Note: the PDK is modified. The flow below ran on ASAP7 with modified .lib files, in which the cells' delays, pin capacitances and power were randomly rescaled. The results are therefore not those of the original ASAP7. The other PDK files (.lef, .gds, wire RC) are unchanged.

<file path="config.mk">
export PLATFORM = asap7
export DESIGN_NAME = gddr6_cmd_arb_flat
export DESIGN_NICKNAME = d
export VERILOG_FILES = /design/src/rtl/gddr6_cmd_arb_if.sv /design/src/rtl/gddr6_cmd_arb.sv /design/src/flat_wrapper.sv
export SDC_FILE = /design/constraint.sdc
export NUM_CORES = 1
export LEC_CHECK = 0
export BUFFER_PORTS_ARGS = -buffer_cell BUFx2_ASAP7_75t_R
export CORE_UTILIZATION = 51
export CORNER = TC
export DETAILED_ROUTE_END_ITERATION = 16
export PLACE_DENSITY = 0.86
export RECOVER_POWER = 50
export SLEW_MARGIN = 5
export SYNTH_ARGS = -nofsm -noshare
export SYNTH_HDL_FRONTEND = slang
export SYNTH_SLANG_ARGS = --single-unit
export TC_NLDM_LIB_FILES = /design/modified/asap7sc7p5t_AO_RVT_TT_nldm_211120.lib /design/modified/asap7sc7p5t_INVBUF_RVT_TT_nldm_220122.lib /design/modified/asap7sc7p5t_OA_RVT_TT_nldm_211120.lib /design/modified/asap7sc7p5t_SIMPLE_RVT_TT_nldm_211120.lib /design/modified/asap7sc7p5t_SEQ_RVT_TT_nldm_220123.lib
</file>
<file path="constraint.sdc">
# times in ps, capacitances in fF
create_clock -name clk -period 444 [get_ports clk]
set_input_delay 88.8 -clock clk [delete_from_list [all_inputs] [get_ports clk]]
set_output_delay 88.8 -clock clk [all_outputs]
set_load 1 [all_outputs]
</file>
<file path="src/rtl/gddr6_cmd_arb_if.sv">
// Command/packet types and the bus bundle between the GDDR6 init FSM,
// the runtime command source and the arbiter.
package gddr6_cmd_arb_pkg;
  typedef enum logic [3:0] {
    NOP1  = 4'd0,
    CONF  = 4'd1,
    MRS   = 4'd2,
    REFAB = 4'd3,
    ACT   = 4'd4,
    RD    = 4'd5,
    WR    = 4'd6,
    PREAB = 4'd7
  } cmd_t;

  typedef struct packed {
    logic [3:0]  bk_addr;
    logic [15:0] row_addr;
  } pkt_t;
endpackage

interface gddr6_cmd_arb_if;
  import gddr6_cmd_arb_pkg::*;

  logic init_done;
  pkt_t init_pkt;
  cmd_t init_cmd;
  logic init_pkt_valid;
  logic intf_rdy;
  pkt_t usr_pkt;
  cmd_t usr_cmd;
  logic usr_valid;
  logic usr_rdy;
  pkt_t cmd_out_pkt;
  cmd_t cmd_out_cmd;
  logic cmd_out_valid;
  logic ref_busy;
  logic proto_err;

  modport slave (
    input  init_done, init_pkt, init_cmd, init_pkt_valid, usr_pkt, usr_cmd, usr_valid,
    output intf_rdy, usr_rdy, cmd_out_pkt, cmd_out_cmd, cmd_out_valid, ref_busy, proto_err
  );

  modport master (
    output init_done, init_pkt, init_cmd, init_pkt_valid, usr_pkt, usr_cmd, usr_valid,
    input  intf_rdy, usr_rdy, cmd_out_pkt, cmd_out_cmd, cmd_out_valid, ref_busy, proto_err
  );
endinterface

</file>
<file path="src/rtl/gddr6_cmd_arb.sv">
// GDDR6 command-issue arbiter: paces init commands, then muxes runtime
// commands with periodic all-bank refresh toward the PHY CA encoder.
module gddr6_cmd_arb
  import gddr6_cmd_arb_pkg::*;
#(
  parameter int unsigned CMD_GAP = 2,
  parameter int unsigned T_REFI  = 1900,
  parameter int unsigned T_RFC   = 120
) (
  input logic             clk,
  input logic             rst_n,
  gddr6_cmd_arb_if.slave  bus
);

  localparam int unsigned CNT_W = 16;

  if (T_REFI <= T_RFC + CMD_GAP) begin : g_bad_refi
    $error("gddr6_cmd_arb: T_REFI must exceed T_RFC + CMD_GAP");
  end
  if (CMD_GAP < 1 || CMD_GAP > 15) begin : g_bad_gap
    $error("gddr6_cmd_arb: CMD_GAP must be in 1..15");
  end

  typedef enum logic [1:0] {INIT, RUN, REF_PEND, REF_HOLD} state_t;

  state_t           state, state_nxt;
  logic [CNT_W-1:0] gap_cnt, gap_nxt;
  logic [CNT_W-1:0] refi_cnt, refi_nxt;
  logic [CNT_W-1:0] rfc_cnt, rfc_nxt;
  logic             vld_nxt, busy_nxt, perr_nxt;
  cmd_t             cmd_nxt;
  pkt_t             pkt_nxt;
  logic             usr_rdy_int;

  assign usr_rdy_int  = (state == RUN) && (gap_cnt == '0);
  assign bus.usr_rdy  = usr_rdy_int;
  assign bus.intf_rdy = (state == INIT) && (gap_cnt == '0);

  // State, counters and the registered command stream
  always_ff @(posedge clk or negedge rst_n) begin
    if (!rst_n) begin
      state             <= INIT;
      gap_cnt           <= CNT_W'(1);
      refi_cnt          <= '0;
      rfc_cnt           <= '0;
      bus.cmd_out_valid <= 1'b0;
      bus.cmd_out_cmd   <= NOP1;
      bus.cmd_out_pkt   <= '0;
      bus.ref_busy      <= 1'b0;
      bus.proto_err     <= 1'b0;
    end else begin
      state             <= state_nxt;
      gap_cnt           <= gap_nxt;
      refi_cnt          <= refi_nxt;
      rfc_cnt           <= rfc_nxt;
      bus.cmd_out_valid <= vld_nxt;
      bus.cmd_out_cmd   <= cmd_nxt;
      bus.cmd_out_pkt   <= pkt_nxt;
      bus.ref_busy      <= busy_nxt;
      bus.proto_err     <= perr_nxt;
    end
  end

  always_comb begin
    state_nxt = state;
    gap_nxt   = (gap_cnt == '0) ? '0 : gap_cnt - CNT_W'(1);
    refi_nxt  = refi_cnt;
    rfc_nxt   = rfc_cnt;
    vld_nxt   = 1'b0;
    cmd_nxt   = NOP1;
    pkt_nxt   = '0;
    perr_nxt  = bus.proto_err;

    case (state)
      INIT: begin
        if (bus.init_pkt_valid) begin
          // CONF is a level command and bypasses gap pacing
          if (bus.init_cmd == CONF) begin
            vld_nxt = 1'b1;
            cmd_nxt = bus.init_cmd;
            pkt_nxt = bus.init_pkt;
          end else if (gap_cnt == '0) begin
            vld_nxt = 1'b1;
            cmd_nxt = bus.init_cmd;
            pkt_nxt = bus.init_pkt;
            gap_nxt = CNT_W'(CMD_GAP);
          end else begin
            perr_nxt = 1'b1;
          end
        end
        if (bus.init_done) begin
          state_nxt = RUN;
          refi_nxt  = CNT_W'(T_REFI);
        end
      end
      RUN: begin
        refi_nxt = (refi_cnt == '0) ? '0 : refi_cnt - CNT_W'(1);
        if (refi_cnt == CNT_W'(1)) state_nxt = REF_PEND;
        if (bus.usr_valid && usr_rdy_int) begin
          vld_nxt = 1'b1;
          cmd_nxt = bus.usr_cmd;
          pkt_nxt = bus.usr_pkt;
          gap_nxt = CNT_W'(CMD_GAP);
        end
      end
      REF_PEND: begin
        if (gap_cnt == '0) begin
          vld_nxt   = 1'b1;
          cmd_nxt   = REFAB;
          rfc_nxt   = CNT_W'(T_RFC);
          state_nxt = REF_HOLD;
        end
      end
      REF_HOLD: begin
        rfc_nxt = (rfc_cnt == '0) ? '0 : rfc_cnt - CNT_W'(1);
        if (rfc_cnt == CNT_W'(1)) begin
          state_nxt = RUN;
          refi_nxt  = CNT_W'(T_REFI);
          gap_nxt   = '0;
        end
      end
      default: state_nxt = INIT;
    endcase

    // Leaving init mode: any init traffic is a violation; init_done loss aborts to INIT
    if (state != INIT) begin
      if (bus.init_pkt_valid) perr_nxt = 1'b1;
      if (!bus.init_done) begin
        state_nxt = INIT;
        refi_nxt  = '0;
        rfc_nxt   = '0;
      end
    end

    busy_nxt = (state_nxt == REF_PEND) || (state_nxt == REF_HOLD);
  end

endmodule

</file>
<file path="src/flat_wrapper.sv">
// flat-port wrapper written by rule: the top's interface ports become plain ports
module gddr6_cmd_arb_flat import gddr6_cmd_arb_pkg::*;
#(
  parameter int unsigned CMD_GAP = 2,
  parameter int unsigned T_REFI  = 1900,
  parameter int unsigned T_RFC   = 120
)
  (clk, rst_n, bus_init_done, bus_init_pkt, bus_init_cmd, bus_init_pkt_valid, bus_usr_pkt, bus_usr_cmd, bus_usr_valid, bus_intf_rdy, bus_usr_rdy, bus_cmd_out_pkt, bus_cmd_out_cmd, bus_cmd_out_valid, bus_ref_busy, bus_proto_err);
  gddr6_cmd_arb_if bus_i ();
  input logic clk;
  input logic rst_n;
  input wire logic [$bits(bus_i.init_done)-1:0] bus_init_done;
  input wire logic [$bits(bus_i.init_pkt)-1:0] bus_init_pkt;
  input wire logic [$bits(bus_i.init_cmd)-1:0] bus_init_cmd;
  input wire logic [$bits(bus_i.init_pkt_valid)-1:0] bus_init_pkt_valid;
  input wire logic [$bits(bus_i.usr_pkt)-1:0] bus_usr_pkt;
  input wire logic [$bits(bus_i.usr_cmd)-1:0] bus_usr_cmd;
  input wire logic [$bits(bus_i.usr_valid)-1:0] bus_usr_valid;
  output wire logic [$bits(bus_i.intf_rdy)-1:0] bus_intf_rdy;
  output wire logic [$bits(bus_i.usr_rdy)-1:0] bus_usr_rdy;
  output wire logic [$bits(bus_i.cmd_out_pkt)-1:0] bus_cmd_out_pkt;
  output wire logic [$bits(bus_i.cmd_out_cmd)-1:0] bus_cmd_out_cmd;
  output wire logic [$bits(bus_i.cmd_out_valid)-1:0] bus_cmd_out_valid;
  output wire logic [$bits(bus_i.ref_busy)-1:0] bus_ref_busy;
  output wire logic [$bits(bus_i.proto_err)-1:0] bus_proto_err;
  assign bus_i.init_done = bus_init_done;
  assign bus_i.init_pkt = bus_init_pkt;
  assign bus_i.init_cmd = bus_init_cmd;
  assign bus_i.init_pkt_valid = bus_init_pkt_valid;
  assign bus_i.usr_pkt = bus_usr_pkt;
  assign bus_i.usr_cmd = bus_usr_cmd;
  assign bus_i.usr_valid = bus_usr_valid;
  assign bus_intf_rdy = bus_i.intf_rdy;
  assign bus_usr_rdy = bus_i.usr_rdy;
  assign bus_cmd_out_pkt = bus_i.cmd_out_pkt;
  assign bus_cmd_out_cmd = bus_i.cmd_out_cmd;
  assign bus_cmd_out_valid = bus_i.cmd_out_valid;
  assign bus_ref_busy = bus_i.ref_busy;
  assign bus_proto_err = bus_i.proto_err;
  gddr6_cmd_arb #(.CMD_GAP(CMD_GAP), .T_REFI(T_REFI), .T_RFC(T_RFC)) u_core (.clk(clk), .rst_n(rst_n), .bus(bus_i));
endmodule
</file>
<file path="asap7_excerpts/config.mk">
# Some lines of asap7/config.mk
# A value set with ?= is a default, which the design's own settings replace.
export DONT_USE_CELLS          = *x1p*_ASAP7* *xp*_ASAP7*
export DONT_USE_CELLS          += SDF* ICG*
export MIN_ROUTING_LAYER       ?= M2
export MIN_CLK_ROUTING_LAYER   ?= M4
export MAX_ROUTING_LAYER       ?= M7
</file>
<file path="asap7_excerpts/tech.lef">
# Some lines of asap7/lef/asap7_tech_1x_201209.lef
LAYER M1
  TYPE ROUTING ;
  DIRECTION VERTICAL ;
  PITCH 0.036 ;
  WIDTH 0.018 ;
END M1
LAYER M2
  TYPE ROUTING ;
  DIRECTION HORIZONTAL ;
  WIDTH 0.018 ;
  PITCH 0.045 0.036 ;
END M2
LAYER M3
  TYPE ROUTING ;
  DIRECTION VERTICAL ;
  PITCH 0.036 ;
  WIDTH 0.018 ;
END M3
LAYER M4
  TYPE ROUTING ;
  DIRECTION HORIZONTAL ;
  PITCH 0.048 ;
  WIDTH 0.024 ;
END M4
LAYER M5
  TYPE ROUTING ;
  DIRECTION VERTICAL ;
  PITCH 0.048 ;
  WIDTH 0.024 ;
END M5
LAYER M6
  TYPE ROUTING ;
  DIRECTION HORIZONTAL ;
  PITCH 0.064 ;
  WIDTH 0.032 ;
END M6
LAYER M7
  TYPE ROUTING ;
  DIRECTION VERTICAL ;
  PITCH 0.064 ;
  WIDTH 0.032 ;
  TYPE ROUTING ;
  DIRECTION VERTICAL ;
END M7
# Some lines of asap7/lef/asap7sc7p5t_28_R_1x_220121a.lef
SITE asap7sc7p5t
  CLASS CORE ;
  SIZE 0.054 BY 0.270 ;
END asap7sc7p5t
</file>
<file path="asap7_excerpts/setRC.tcl">
# Some lines of asap7/setRC.tcl
# kohm/um and fF/um, for estimates until the routed wires are extracted.
set_layer_rc -layer M2 -resistance 4.62311E-02 -capacitance 1.84542E-01
set_layer_rc -layer M3 -resistance 3.63251E-02 -capacitance 1.53955E-01
set_layer_rc -layer M4 -resistance 2.03083E-02 -capacitance 1.89434E-01
set_layer_rc -layer M5 -resistance 1.93005E-02 -capacitance 1.71593E-01
set_layer_rc -layer M6 -resistance 1.18619E-02 -capacitance 1.76146E-01
set_layer_rc -layer M7 -resistance 1.25311E-02 -capacitance 1.47030E-01
set_wire_rc -signal -resistance 3.23151E-02 -capacitance 1.73323E-01
set_wire_rc -clock -resistance 5.13971E-02 -capacitance 1.44549E-01
</file>
<file path="asap7_excerpts/modified/cells.lib">
/* modified .lib: these are not the original PDK's values */
/* Excerpt of the modified library that the flow read. Cells: for some kinds of gate, the type with
   the most total area after synthesis. It also covers part of the worst setup path after layout.
   Delay tables are given for some arcs of that path, cut to the rows and columns near its slews and
   loads. The other tables are samples, cut to their first index points. Units and nominal
   conditions, the same in each file, are given once. Other cells, attributes and tables are
   omitted. */
/* /design/modified/asap7sc7p5t_AO_RVT_TT_nldm_211120.lib (modified) */
library (asap7sc7p5t_AO_RVT_TT_nldm_211120) {
  delay_model : table_lookup;
  capacitive_load_unit (1,ff);
  leakage_power_unit : "1pW";
  time_unit : "1ps";
  voltage_unit : "1V";
  nom_voltage : 0.7;
  lu_table_template (delay_template_7x7_x1) {
    variable_1 : input_net_transition;
    variable_2 : total_output_net_capacitance;
  }
  power_lut_template (power_template_7x7_x1) {
    variable_1 : input_transition_time;
    variable_2 : total_output_net_capacitance;
  }
  cell (AO21x1_ASAP7_75t_R) {
    area : 0.08748;
    leakage_power () {
      value : 116.48;
    }
    pin (Y) {
      direction : output;
      function : "(A1 * A2) + (B)";
      timing () {
        related_pin : "A1";
        timing_sense : positive_unate;
        timing_type : combinational;
        cell_rise (delay_template_7x7_x1) {
          index_1 ("5, 10, 20");
          index_2 ("0.72, 1.44");
          values ( \
            "20.3625, 24.3591", \
            "21.7155, 25.7102", \
            "24.2008, 28.1998" \
          );
        }
      }
      internal_power () {
        related_pin : "B";
        when : "(!A1 * !A2)";
        rise_power (power_template_7x7_x1) {
          index_1 ("5, 10, 20");
          index_2 ("0.72, 1.44, 2.88");
          values ( \
            "0.191026, 0.198688, 0.204961", \
            "0.183164, 0.190393, 0.196896", \
            "0.17546, 0.181553, 0.18976" \
          );
        }
      }
    }
    pin (A1) {
      direction : input;
      capacitance : 0.572706;
      rise_capacitance : 0.572706;
      fall_capacitance : 0.563903;
    }
    pin (A2) {
      direction : input;
      capacitance : 0.587121;
      rise_capacitance : 0.587121;
      fall_capacitance : 0.586698;
    }
    pin (B) {
      direction : input;
      capacitance : 0.587859;
      rise_capacitance : 0.581445;
      fall_capacitance : 0.587859;
    }
  }
}
/* /design/modified/asap7sc7p5t_INVBUF_RVT_TT_nldm_220122.lib (modified) */
library (asap7sc7p5t_INVBUF_RVT_TT_nldm_211120) {
  lu_table_template (delay_template_7x7_x1) {
    variable_1 : input_net_transition;
    variable_2 : total_output_net_capacitance;
  }
  cell (BUFx6f_ASAP7_75t_R) {
    area : 0.1458;
    leakage_power () {
      value : 495.219;
    }
    pin (Y) {
      direction : output;
      function : "A";
      timing () {
        related_pin : "A";
        timing_sense : positive_unate;
        timing_type : combinational;
        cell_rise (delay_template_7x7_x1) {
          index_1 ("10, 20, 40, 80");
          index_2 ("2.88, 5.76");
          values ( \
            "27.257, 31.2684", \
            "32.7443, 36.7395", \
            "41.0191, 45.1366", \
            "52.3021, 56.6128" \
          );
        }
      }
    }
    pin (A) {
      direction : input;
      capacitance : 1.31113;
      rise_capacitance : 1.30984;
      fall_capacitance : 1.31113;
    }
  }
  cell (INVx1_ASAP7_75t_R) {
    area : 0.04374;
    leakage_power () {
      value : 68.5528;
    }
    pin (Y) {
      direction : output;
      function : "!A";
      timing () {
        related_pin : "A";
        timing_sense : negative_unate;
        timing_type : combinational;
        cell_rise (delay_template_7x7_x1) {
          index_1 ("5, 10, 20");
          index_2 ("0.72, 1.44, 2.88");
          values ( \
            "7.45972, 10.6286, 16.8215", \
            "9.39531, 12.5452, 18.6979", \
            "12.5207, 16.4901, 22.8578" \
          );
        }
      }
    }
    pin (A) {
      direction : input;
      capacitance : 0.638526;
      rise_capacitance : 0.638526;
      fall_capacitance : 0.638236;
    }
  }
}
/* /design/modified/asap7sc7p5t_OA_RVT_TT_nldm_211120.lib (modified) */
library (asap7sc7p5t_OA_RVT_TT_nldm_211120) {
  lu_table_template (delay_template_7x7_x1) {
    variable_1 : input_net_transition;
    variable_2 : total_output_net_capacitance;
  }
  power_lut_template (power_template_7x7_x1) {
    variable_1 : input_transition_time;
    variable_2 : total_output_net_capacitance;
  }
  cell (OA21x2_ASAP7_75t_R) {
    area : 0.10206;
    leakage_power () {
      value : 268.511;
    }
    pin (Y) {
      direction : output;
      function : "(A1 * B) + (A2 * B)";
      timing () {
        related_pin : "A1";
        timing_sense : positive_unate;
        timing_type : combinational;
        cell_rise (delay_template_7x7_x1) {
          index_1 ("5, 10");
          index_2 ("1.44, 2.88, 5.76");
          values ( \
            "28.1868, 33.115, 41.6688", \
            "30.2191, 35.144, 43.6872" \
          );
        }
      }
      internal_power () {
        related_pin : "B";
        when : "(!A1 * A2)";
        rise_power (power_template_7x7_x1) {
          index_1 ("5, 10, 20");
          index_2 ("1.44, 2.88");
          values ( \
            "0.248866, 0.260893", \
            "0.243561, 0.255225", \
            "0.237565, 0.242965" \
          );
        }
      }
    }
    pin (A1) {
      direction : input;
      capacitance : 0.704449;
      rise_capacitance : 0.694874;
      fall_capacitance : 0.704449;
    }
    pin (A2) {
      direction : input;
      capacitance : 0.742812;
      rise_capacitance : 0.741583;
      fall_capacitance : 0.742812;
    }
    pin (B) {
      direction : input;
      capacitance : 0.727271;
      rise_capacitance : 0.727271;
      fall_capacitance : 0.717691;
    }
  }
}
/* /design/modified/asap7sc7p5t_SIMPLE_RVT_TT_nldm_211120.lib (modified) */
library (asap7sc7p5t_SIMPLE_RVT_TT_nldm_211120) {
  lu_table_template (delay_template_7x7_x1) {
    variable_1 : input_net_transition;
    variable_2 : total_output_net_capacitance;
  }
  cell (AND3x1_ASAP7_75t_R) {
    area : 0.08748;
    leakage_power () {
      value : 126.958;
    }
    pin (Y) {
      direction : output;
      function : "(A * B * C)";
    }
    pin (A) {
      direction : input;
      capacitance : 0.55437;
      rise_capacitance : 0.553756;
      fall_capacitance : 0.55437;
    }
    pin (B) {
      direction : input;
      capacitance : 0.519834;
      rise_capacitance : 0.519834;
      fall_capacitance : 0.508635;
    }
    pin (C) {
      direction : input;
      capacitance : 0.519153;
      rise_capacitance : 0.519153;
      fall_capacitance : 0.50692;
    }
  }
  cell (AND3x4_ASAP7_75t_R) {
    area : 0.20412;
    pin (Y) {
      direction : output;
      function : "(A * B * C)";
      timing () {
        related_pin : "C";
        timing_sense : positive_unate;
        timing_type : combinational;
        cell_rise (delay_template_7x7_x1) {
          index_1 ("40, 80");
          index_2 ("2.88, 5.76, 11.52");
          values ( \
            "52.1711, 58.5888, 69.1899", \
            "59.5505, 66.1939, 77.0671" \
          );
        }
      }
    }
    pin (A) {
      direction : input;
      capacitance : 0.935216;
      rise_capacitance : 0.933885;
      fall_capacitance : 0.935216;
    }
    pin (B) {
      direction : input;
      capacitance : 0.895672;
      rise_capacitance : 0.895672;
      fall_capacitance : 0.86139;
    }
    pin (C) {
      direction : input;
      capacitance : 0.925704;
      rise_capacitance : 0.925704;
      fall_capacitance : 0.890425;
    }
  }
  cell (AND5x2_ASAP7_75t_R) {
    area : 0.2916;
    pin (Y) {
      direction : output;
      function : "(A * B * C * D * E)";
      timing () {
        related_pin : "D";
        timing_sense : positive_unate;
        timing_type : combinational;
        cell_rise (delay_template_7x7_x1) {
          index_1 ("20, 40");
          index_2 ("5.76, 11.52");
          values ( \
            "79.7485, 99.5578", \
            "85.1193, 104.939" \
          );
        }
      }
    }
    pin (A) {
      direction : input;
      capacitance : 0.93757;
      rise_capacitance : 0.932066;
      fall_capacitance : 0.93757;
    }
    pin (B) {
      direction : input;
      capacitance : 0.892033;
      rise_capacitance : 0.892033;
      fall_capacitance : 0.859941;
    }
    pin (C) {
      direction : input;
      capacitance : 0.919149;
      rise_capacitance : 0.919149;
      fall_capacitance : 0.886439;
    }
    pin (D) {
      direction : input;
      capacitance : 0.890761;
      rise_capacitance : 0.890761;
      fall_capacitance : 0.852279;
    }
    pin (E) {
      direction : input;
      capacitance : 0.878838;
      rise_capacitance : 0.878838;
      fall_capacitance : 0.841862;
    }
  }
  cell (NAND2x1_ASAP7_75t_R) {
    area : 0.08748;
    leakage_power () {
      value : 165.136;
    }
    pin (Y) {
      direction : output;
      function : "(!A) + (!B)";
      timing () {
        related_pin : "A";
        timing_sense : negative_unate;
        timing_type : combinational;
        cell_rise (delay_template_7x7_x1) {
          index_1 ("5, 10");
          index_2 ("0.72, 1.44, 2.88");
          values ( \
            "18.3675, 23.6141, 33.8474", \
            "21.4037, 26.8226, 37.0217" \
          );
        }
      }
    }
    pin (A) {
      direction : input;
      capacitance : 1.0595;
      rise_capacitance : 1.0595;
      fall_capacitance : 1.02075;
    }
    pin (B) {
      direction : input;
      capacitance : 1.05965;
      rise_capacitance : 1.05806;
      fall_capacitance : 1.05965;
    }
  }
  cell (NOR2x1_ASAP7_75t_R) {
    area : 0.08748;
    leakage_power () {
      value : 85.3453;
    }
    pin (Y) {
      direction : output;
      function : "(!A * !B)";
      timing () {
        related_pin : "A";
        timing_sense : negative_unate;
        timing_type : combinational;
        cell_rise (delay_template_7x7_x1) {
          index_1 ("5, 10");
          index_2 ("0.72, 1.44, 2.88");
          values ( \
            "10.5406, 13.727, 20.0043", \
            "12.2483, 15.4599, 21.7698" \
          );
        }
      }
    }
    pin (A) {
      direction : input;
      capacitance : 0.931265;
      rise_capacitance : 0.896281;
      fall_capacitance : 0.931265;
    }
    pin (B) {
      direction : input;
      capacitance : 0.945977;
      rise_capacitance : 0.945977;
      fall_capacitance : 0.94368;
    }
  }
  cell (OR3x1_ASAP7_75t_R) {
    area : 0.08748;
    leakage_power () {
      value : 142.253;
    }
    pin (Y) {
      direction : output;
      function : "(A) + (B) + (C)";
      timing () {
        related_pin : "A";
        timing_sense : positive_unate;
        timing_type : combinational;
        cell_rise (delay_template_7x7_x1) {
          index_1 ("5, 10, 20");
          index_2 ("0.72, 1.44");
          values ( \
            "15.3004, 18.8197", \
            "17.2275, 20.7401", \
            "20.5337, 24.0549" \
          );
        }
      }
    }
    pin (A) {
      direction : input;
      capacitance : 0.621084;
      rise_capacitance : 0.621084;
      fall_capacitance : 0.618883;
    }
    pin (B) {
      direction : input;
      capacitance : 0.580715;
      rise_capacitance : 0.56883;
      fall_capacitance : 0.580715;
    }
    pin (C) {
      direction : input;
      capacitance : 0.581015;
      rise_capacitance : 0.568022;
      fall_capacitance : 0.581015;
    }
  }
  cell (TIEHIx1_ASAP7_75t_R) {
    area : 0.04374;
    leakage_power () {
      value : 0.876833;
    }
    pin (H) {
      direction : output;
      function : "1";
    }
  }
  cell (XNOR2x2_ASAP7_75t_R) {
    area : 0.16038;
    leakage_power () {
      value : 231.806;
    }
    pin (Y) {
      direction : output;
      function : "(A * B) + (!A * !B)";
      timing () {
        related_pin : "A";
        timing_sense : positive_unate;
        timing_type : combinational;
        when : "B";
        cell_rise (delay_template_7x7_x1) {
          index_1 ("5, 10, 20");
          index_2 ("1.44, 2.88");
          values ( \
            "38.2084, 44.6566", \
            "40.223, 46.6703", \
            "44.1455, 50.5715" \
          );
        }
      }
    }
    pin (A) {
      direction : input;
      capacitance : 0.904569;
      rise_capacitance : 0.900605;
      fall_capacitance : 0.904569;
    }
    pin (B) {
      direction : input;
      capacitance : 0.874524;
      rise_capacitance : 0.874524;
      fall_capacitance : 0.777266;
    }
  }
}
/* /design/modified/asap7sc7p5t_SEQ_RVT_TT_nldm_220123.lib (modified) */
library (asap7sc7p5t_SEQ_RVT_TT_nldm_220123) {
  lu_table_template (delay_template_7x7) {
    variable_1 : input_net_transition;
    variable_2 : total_output_net_capacitance;
  }
  power_lut_template (passive_power_template_7x1) {
    variable_1 : input_transition_time;
  }
  cell (DFFASRHQNx1_ASAP7_75t_R) {
    area : 0.37908;
    leakage_power () {
      value : 412.634;
    }
    pin (QN) {
      direction : output;
      function : "IQN";
      timing () {
        related_pin : "CLK";
        timing_sense : non_unate;
        timing_type : rising_edge;
        cell_rise (delay_template_7x7) {
          index_1 ("20, 40");
          index_2 ("0.72, 1.44, 2.88");
          values ( \
            "73.8396, 80.6545, 91.823", \
            "81.1482, 87.9423, 99.1251" \
          );
        }
      }
    }
    pin (CLK) {
      direction : input;
      capacitance : 0.407351;
      rise_capacitance : 0.407351;
      fall_capacitance : 0.405764;
      internal_power () {
        when : "(!D * !RESETN * !SETN * !QN)";
        rise_power (passive_power_template_7x1) {
          index_1 ("5, 10, 20");
          values ( \
            "0.534028, 0.528216, 0.518456" \
          );
        }
      }
    }
    pin (D) {
      direction : input;
      capacitance : 0.494278;
      rise_capacitance : 0.494278;
      fall_capacitance : 0.491704;
    }
    pin (RESETN) {
      direction : input;
      capacitance : 0.651015;
      rise_capacitance : 0.651015;
      fall_capacitance : 0.648845;
    }
    pin (SETN) {
      direction : input;
      capacitance : 0.949916;
      rise_capacitance : 0.947971;
      fall_capacitance : 0.949916;
    }
    ff (IQN,IQNN) {
      clear : "!SETN";
      clocked_on : "CLK";
      next_state : "!D";
      preset : "!RESETN";
    }
  }
}
</file>
Results with the modified .lib:
# [Word level (Yosys, flattened, before mapping)]
# Cells that the tools add are included.
[totals] elab_cells=77 rom_bits=0 input_bits=53 ram_bits=0 n_memories=0 latchBits=0 register_bits=77
[op_classes] n_shift=0 n_bitwise=0 mul=0 n_lt_le_gt_ge=0 n_addsub=3 n_reduce_logical=9 mux=47 div_mod_pow=0 n_eq_ne=8
[op_table] op="$mux W16" count=15
[op_table] op="$pmux W16 S3" count=2
[op_table] op="$mux W20" count=4
[op_table] op="$logic_not A16 Y1" count=3
[op_table] op="$sub A16 B1 Y16 const B" count=3
[op_table] op="$pmux W20 S2" count=1
[op_table] op="$eq A16 B1 Y1 const B" count=2
[op_table] op="$pmux W16 S2" count=1
[op_table] op="$mux W4" count=4
[op_table] op="$mux W2" count=7
[op_table] op="$pmux W4 S3" count=1
[op_table] op="$mux W1" count=10
[op_table] op="$eq A2 B2 Y1 const B" count=4
[op_table] op="$pmux W2 S4" count=1
[op_table] op="$eq A4 B1 Y1 const B" count=1
[op_table] op="$logic_and A1 B1 Y1" count=3
[op_table] op="$pmux W1 S3" count=1
[op_table] op="$eq A2 B1 Y1 const B" count=1
[op_table] op="$logic_not A2 Y1" count=1
[op_table] op="$reduce_bool A2 Y1" count=1
[op_table] op="$logic_or A1 B1 Y1" count=1

# [Logic depth before layout (Yosys ltp)]
[depth] word_depth=7 mapped_depth=7 ltp_nobuf=5

# [Least setup slack after synthesis]
# No wires, ideal clock.
[synth_timing] path_type="register to output" from="reg u_core.gap_cnt[0]" to="out bus_usr_rdy" stages_incl_launch_ff=5 t_required_ps=355.2 path_buffers=1 t_arrival_ps=364.2 path_slack_ps=-9.0 cell_sequence="DFFASRHQNx1 -> AND5x2 -> AND4x2 -> AND3x1 -> BUFx4f"
[synth_between] elab_chain_cells=2
[synth_rtl] item="start, declared" line="gddr6_cmd_arb.sv:27" rtl="logic [CNT_W-1:0] gap_cnt, gap_nxt;"
[synth_rtl] item="start signal, assigned" line="gddr6_cmd_arb.sv:53" rtl="gap_cnt <= gap_nxt;"
[synth_rtl] item="$logic_not A16 Y1" line="gddr6_cmd_arb.sv:35" rtl="assign usr_rdy_int = (state == RUN) && (gap_cnt == '0);"
[synth_rtl] item="$logic_and A1 B1 Y1" line="gddr6_cmd_arb.sv:35"
[synth_rtl] item="end, declared" line="flat_wrapper.sv:20" rtl="output wire logic [$bits(bus_i.usr_rdy)-1:0] bus_usr_rdy;"
# No other way between the ends.

# [Worst setup path after layout]
[layout_timing] from="reg u_core.gap_cnt[1]" to="out bus_usr_rdy"
# The elaborated chain is that of the path after synthesis.

# [The excerpt's cells in the synthesized netlist]
[synth_cell_usage] lib_cell="DFFASRHQNx1" count=76 area_um2=28.810
[synth_cell_usage] lib_cell="AO21x1" count=35 area_um2=3.062
[synth_cell_usage] lib_cell="OA21x2" count=29 area_um2=2.960
[synth_cell_usage] lib_cell="AND3x1" count=30 area_um2=2.624
[synth_cell_usage] lib_cell="INVx1" count=56 area_um2=2.449
[synth_cell_usage] lib_cell="NOR2x1" count=20 area_um2=1.750
[synth_cell_usage] lib_cell="XNOR2x2" count=9 area_um2=1.443
[synth_cell_usage] lib_cell="NAND2x1" count=8 area_um2=0.700
[synth_cell_usage] lib_cell="BUFx6f" count=4 area_um2=0.583
[synth_cell_usage] lib_cell="OR3x1" count=5 area_um2=0.437
[synth_cell_usage] lib_cell="AND5x2" count=1 area_um2=0.292
[synth_cell_usage] lib_cell="AND3x4" count=1 area_um2=0.204
[synth_cell_usage] lib_cell="TIEHIx1" count=1 area_um2=0.044
[synth_cell_usage] lib_cell="types not in the excerpt (25)" count=135 area_um2=15.499
[synth_cell_usage] lib_cell="total" count=410 area_um2=60.857

# [Slew, load and delay along the final worst setup path]
# With extracted wires. A load is pins plus wire; the timer also models wire resistance, so a delay can differ from the table's value at that load.
[layout_launch] path_type="register to output" launch_clock_arrival_ps=113.4
[layout_path_arcs] lib_cell="DFFASRHQNx1" pins="CLK -> QN" edges="rise -> rise" input_wire_delay_ps=0.0 in_slew_ps=39.9 output_load_fF=1.73 cell_delay_ps=90.1
[layout_path_arcs] lib_cell="AND5x2" pins="D -> Y" edges="rise -> rise" input_wire_delay_ps=0.1 in_slew_ps=38.1 output_load_fF=1.56 cell_delay_ps=70.1
[layout_path_arcs] lib_cell="AND4x2" pins="D -> Y" edges="rise -> rise" input_wire_delay_ps=0.1 in_slew_ps=26.0 output_load_fF=3.54 cell_delay_ps=68.9
[layout_path_arcs] lib_cell="AND3x4" pins="C -> Y" edges="rise -> rise" input_wire_delay_ps=0.5 in_slew_ps=41.1 output_load_fF=2.85 cell_delay_ps=52.2
[layout_path_arcs] lib_cell="BUFx6f" pins="A -> Y" edges="rise -> rise" input_wire_delay_ps=0.4 in_slew_ps=22.2 output_load_fF=1.18 cell_delay_ps=31.3
[layout_path_end] t_arrival_ps=427.2 t_required_ps=355.2 path_slack_ps=-72.0

Results with the modified .lib:
==> metrics.txt <==
# TYPE chip_impl_metric gauge
chip_impl_info{name="hold_class",value="in2reg"} 1
chip_impl_metric{name="synth_top_area_share",unit="%"} 47.3
chip_impl_metric{name="fin_worst_skew",unit="ps"} 9.78
chip_impl_metric{name="clk-insertion-delay-late",unit="ps"} 118
chip_impl_info{name="outcome",value="complete, but fails checks"} 1
chip_impl_metric{name="placement.io_buffers",unit=""} 81
chip_impl_metric{name="drive_gt1_share",unit="%"} 44.8
chip_impl_metric{name="floorplan.io_pins",unit=""} 82
chip_impl_metric{name="final.period_utilization",unit="%"} 116
chip_impl_metric{name="tritoncts.num_buffers",unit=""} 9
chip_impl_metric{name="drt-pass1-iter-count",unit=""} 4
chip_impl_metric{name="post_synth_num_cell_types",unit=""} 38
chip_impl_metric{name="timing.critical_path.fanout_max",unit=""} 4
chip_impl_metric{name="grt_pass1_vias",unit=""} 4929
chip_impl_info{name="rsz0062_at_grt",value="true"} 1
chip_impl_metric{name="areaGrowthSynthToFinish",unit="%"} 35.9
chip_impl_metric{name="final_max_slew_viol_count",unit=""} 0
chip_impl_metric{name="drt-m2-wl",unit="um"} 489
chip_impl_metric{name="filler_cells",unit=""} 504
chip_impl_metric{name="postSynthRegisterBits",unit=""} 76
chip_impl_metric{name="die_area",unit="um^2"} 167
chip_impl_metric{name="layout.cells.non_filler",unit=""} 763
chip_impl_info{name="synth_top_cells_by_area",value="DFFASRHQNx1_ASAP7_75t_R, AO21x1_ASAP7_75t_R, OA21x2_ASAP7_75t_R"} 1
chip_impl_metric{name="place.gp.congestion",unit=""} 0.532
chip_impl_info{name="timing.critical_path.from_type",value="flop"} 1
chip_impl_metric{name="slew-limit-headroom",unit="%"} 3.62
chip_impl_metric{name="arrival",unit="ps"} 427
chip_impl_metric{name="clock_pin_transition_on_the_worst_setup_and_hold_timing_paths",unit="ps"} 42
chip_impl_metric{name="synthesis.area_per_instance",unit="um^2"} 0.148
chip_impl_metric{name="power.share.combinational",unit="%"} 31.5
chip_impl_info{name="list_of_cells_traversed_by_the_critical_path",value="AND5x2 > AND4x2 > AND3x4 > BUFx6f"} 1
chip_impl_metric{name="design_power_total",unit="uW"} 733
chip_impl_info{name="yosysTopAreaCell",value="DFFASRHQNx1_ASAP7_75t_R"} 1
chip_impl_metric{name="drt-initial-drc-count",unit=""} 191
chip_impl_metric{name="internal_power",unit="uW"} 553
chip_impl_metric{name="preCtsSetupSlack",unit="ps"} -1.30
chip_impl_metric{name="floorplan.rows",unit=""} 40
chip_impl_metric{name="synthArstFlopShare",unit="%"} 100
chip_impl_metric{name="wl_m4",unit="um"} 210
chip_impl_metric{name="syn-instance-count",unit=""} 410
chip_impl_metric{name="holdWs",unit="ps"} 10.2
chip_impl_metric{name="worst_ir_drop_vdd",unit="mV"} 6.47
chip_impl_info{name="clk_root_buffer_cell",value="BUFx4_ASAP7_75t_R"} 1
chip_impl_metric{name="data_required_critical_path",unit="ps"} 355
chip_impl_metric{name="sequentialPowerShare",unit="%"} 49.3
chip_impl_info{name="critical_path.reg2reg.startpoint",value="u_core.gap_cnt[1]"} 1
chip_impl_metric{name="seq_area_frac_synth",unit="%"} 47.3
chip_impl_metric{name="dr_total_vias",unit=""} 5389
chip_impl_metric{name="drv_cap",unit=""} 0
chip_impl_metric{name="timing.final.crit_period",unit="ps"} 516
chip_impl_info{name="critical_path_class",value="reg2out"} 1
chip_impl_metric{name="netSwitchingFraction",unit="%"} 24.6
chip_impl_metric{name="antenna_cell_count",unit=""} 0
chip_impl_metric{name="routed-wl-m3",unit="um"} 853
chip_impl_metric{name="p_leak",unit="nW"} 86.2
chip_impl_metric{name="finalWorstSetupSlack",unit="ps"} -72.0
chip_impl_info{name="violations",value="setup timing"} 1
chip_impl_metric{name="power.clock.fraction",unit="%"} 19.2
chip_impl_info{name="slowest_stage",value="DFFASRHQNx1_ASAP7_75t_R"} 1
chip_impl_metric{name="grt_start_max_net_pins",unit=""} 45
chip_impl_metric{name="cts.htree.levels",unit=""} 3
chip_impl_metric{name="timing_worst_slew_pin_value",unit="ps"} 308
chip_impl_metric{name="die_w",unit="um"} 12.9
chip_impl_metric{name="clk_path_buf_depth",unit=""} 2
chip_impl_metric{name="finalHoldViolCount",unit=""} 0
chip_impl_info{name="cts_tree",value="done"} 1
chip_impl_metric{name="fin_nets",unit=""} 731
chip_impl_metric{name="die_y",unit="um"} 12.9
chip_impl_metric{name="synth_area",unit="um^2"} 60.9
chip_impl_metric{name="power_switching",unit="uW"} 180
chip_impl_metric{name="post_drt_via_cell_ratio",unit=""} 7.06
chip_impl_metric{name="design.core.area",unit="um^2"} 117
chip_impl_info{name="critPathLaunch",value="u_core.gap_cnt[1]"} 1
chip_impl_metric{name="drt_drc_violations_left",unit=""} 0
chip_impl_info{name="path_delay_family",value="simple AND/OR/NAND/NOR gates"} 1
chip_impl_info{name="crit_path_end_kind",value="primary output"} 1
chip_impl_metric{name="wl_per_cell",unit="um"} 2.10
chip_impl_metric{name="ant_nets",unit=""} 0
chip_impl_info{name="timing.hold.worst.start",value="bus_init_done"} 1
chip_impl_metric{name="critPathMaxStageDelay",unit="ps"} 90
chip_impl_metric{name="power_per_unit_of_standard_cell_area",unit="mW/mm^2"} 8860
chip_impl_metric{name="globalRoute.totalOverflow",unit=""} 0
chip_impl_metric{name="grt.total_usage",unit="%"} 11.3
chip_impl_metric{name="maxClockFrequency",unit="MHz"} 1940
chip_impl_info{name="top_flip_flop_cell_by_instance_count_after_synthesis",value="DFFASRHQNx1_ASAP7_75t_R"} 1
chip_impl_metric{name="timing.critical_path.buf_inv",unit=""} 1
chip_impl_metric{name="detailedPlacementHpwl",unit="um"} 996
chip_impl_metric{name="setup_violating_endpoint_count_in_the_final_report",unit=""} 31
chip_impl_metric{name="routed_wl",unit="um"} 1610
chip_impl_metric{name="grt_pass1_wl",unit="um"} 2420
chip_impl_metric{name="place_inst",unit=""} 681
chip_impl_metric{name="initial_cell_density_of_the_core",unit="%"} 51.9
chip_impl_metric{name="number_of_warnings_printed_during_yosys_synthesis",unit=""} 1
chip_impl_metric{name="tritoncts_num_sinks",unit=""} 76
chip_impl_info{name="post-synth-top-count-cell",value="DFFASRHQNx1_ASAP7_75t_R"} 1
chip_impl_info{name="yosys-top-cells-count",value="DFFASRHQNx1_ASAP7_75t_R, INVx1_ASAP7_75t_R, AO21x1_ASAP7_75t_R"} 1
[power by group through the flow]
stage          Clock [mW]  Sequential, mW  Combinational, mW
6_report            0.141           0.361              0.231
5_1_grt             0.148           0.362              0.238
4_1_cts             0.139           0.361              0.225
3_5_place_dp            0           0.373              0.204
3_3_place_gp            0           0.372              0.200
2_1_floorplan           0           0.380              0.136
[cell type report]
type / count / area [um^2] / area share (%)
Multi-Input combinational cell: 262 / 28.5 / 34.4
Timing Repair Buffer: 197 / 15.7 / 19.0
Tap cell: 80 / 2.33 / 2.82
Inverter: 56 / 2.46 / 2.98
Tie cell: 76 / 3.32 / 4.02
Clock buffer: 9 / 0.919 / 1.11
Sequential cell: 76 / 28.8 / 34.8
Clock inverter: 7 / 0.642 / 0.775
[final timing paths]
| check | endpoint | slack [ps] | cells past startpoint |
|---|---|---|---|
| max in group asynchronous | u_core.rfc_cnt[5] | 161 | 3 |
| setup reg to reg | u_core.gap_cnt[10] | -35 | 8 |
| min in group asynchronous | u_core.refi_cnt[9] | 46 | 2 |
| hold reg to reg | u_core.refi_cnt[15] | 76 | 1 |
| hold / removal | u_core.bus.ref_busy | 10 | 3 |
| setup / recovery | bus_usr_rdy | -72 | 4 |
[cells in the final DEF (no fill, tap or decap), drive strengths merged]
| master | instances |
|---|---|
| AND2 | 24 |
| XOR2 | 1 |
| INV | 63 |
| OA211 | 12 |
| AND4 | 19 |
| OR2 | 3 |
| NOR3 | 2 |
| AOI211 | 5 |
| AOI221 | 1 |
| DFFASRHQN | 76 |
| NAND2 | 8 |
| NOR2 | 20 |
| AO221 | 7 |
| AO32 | 24 |
| AND3 | 31 |
| OA21 | 29 |
| NAND3 | 1 |
| AO21 | 35 |
| AO22 | 3 |
| BUF | 206 |
| OR3 | 5 |
| XNOR2 | 10 |
| OR4 | 2 |
| AND5 | 5 |
| OAI21 | 3 |
| TIEHI | 76 |
| AOI21 | 12 |
[metrics by stage]
stage | util [%] | setup TNS [ps] | instance area, um^2
CTS | 69.7 | -512 | 81.7
global placement | 64.4 | 0 | 75.4
floorplan | - | -0.138 | 64.3
finish | 70.6 | -677 | 82.7
global route | 70.6 | -969 | 82.7
detailed placement | 64.4 | -1.30 | 75.4
[cell families after synthesis]
group,Yosys count,synth area share (%)
buffers and inverters,73,6.78
AOI/OAI and AO/OA,129,23.4
xor gates and xnor gates,11,2.92
other,1,0.0719
DFF,76,47.3
and+or+nand+nor,120,19.5
[worst register-to-register path, stage delays in order (launching register included)]
cell	delay, ps
DFFASRHQNx1_ASAP7_75t_R	90
AND5x2_ASAP7_75t_R	70
AND4x2_ASAP7_75t_R	69
BUFx3_ASAP7_75t_R	44
BUFx6f_ASAP7_75t_R	33
BUFx6f_ASAP7_75t_R	31
AND3x4_ASAP7_75t_R	42
XNOR2x1_ASAP7_75t_R	42
AND2x4_ASAP7_75t_R	40
[per-layer routing]
| layer | GRT usage, % | vias to the layer above | part of all wire, % |
|---|---|---|---|
| M7 | 0 | - | 0 |
| M2 | 24.5 | 2893 | 30 |
| M1 | - | 1930 | - |
| M6 | 0 | 0 | 0 |
| M5 | 2.93 | 0 | 3.4 |
| M4 | 2.60 | 68 | 13 |
| M3 | 24.9 | 498 | 53 |
[registers in the layout (all words and copies together), names as in the netlist]
register,flops
u_core.rfc_cnt,16
u_core.state,1
u_core.gap_cnt,16
u_core.bus.cmd_out_valid,1
u_core.bus.proto_err,1
u_core.refi_cnt,16
u_core.bus.cmd_out_cmd,4
u_core.bus.cmd_out_pkt,20
u_core.bus.ref_busy,1
[what timing repair did]
item | CTS | global route
resized for setup | 12 | 7
cloned | 2 | 0
setup endpoints to repair | 6 | 43
hold endpoints to repair | 24 | 6
pin swaps | 30 | 6
setup buffers | 11 | 6
hold buffers | 41 | 8
(Power assumes the default switching activity.)
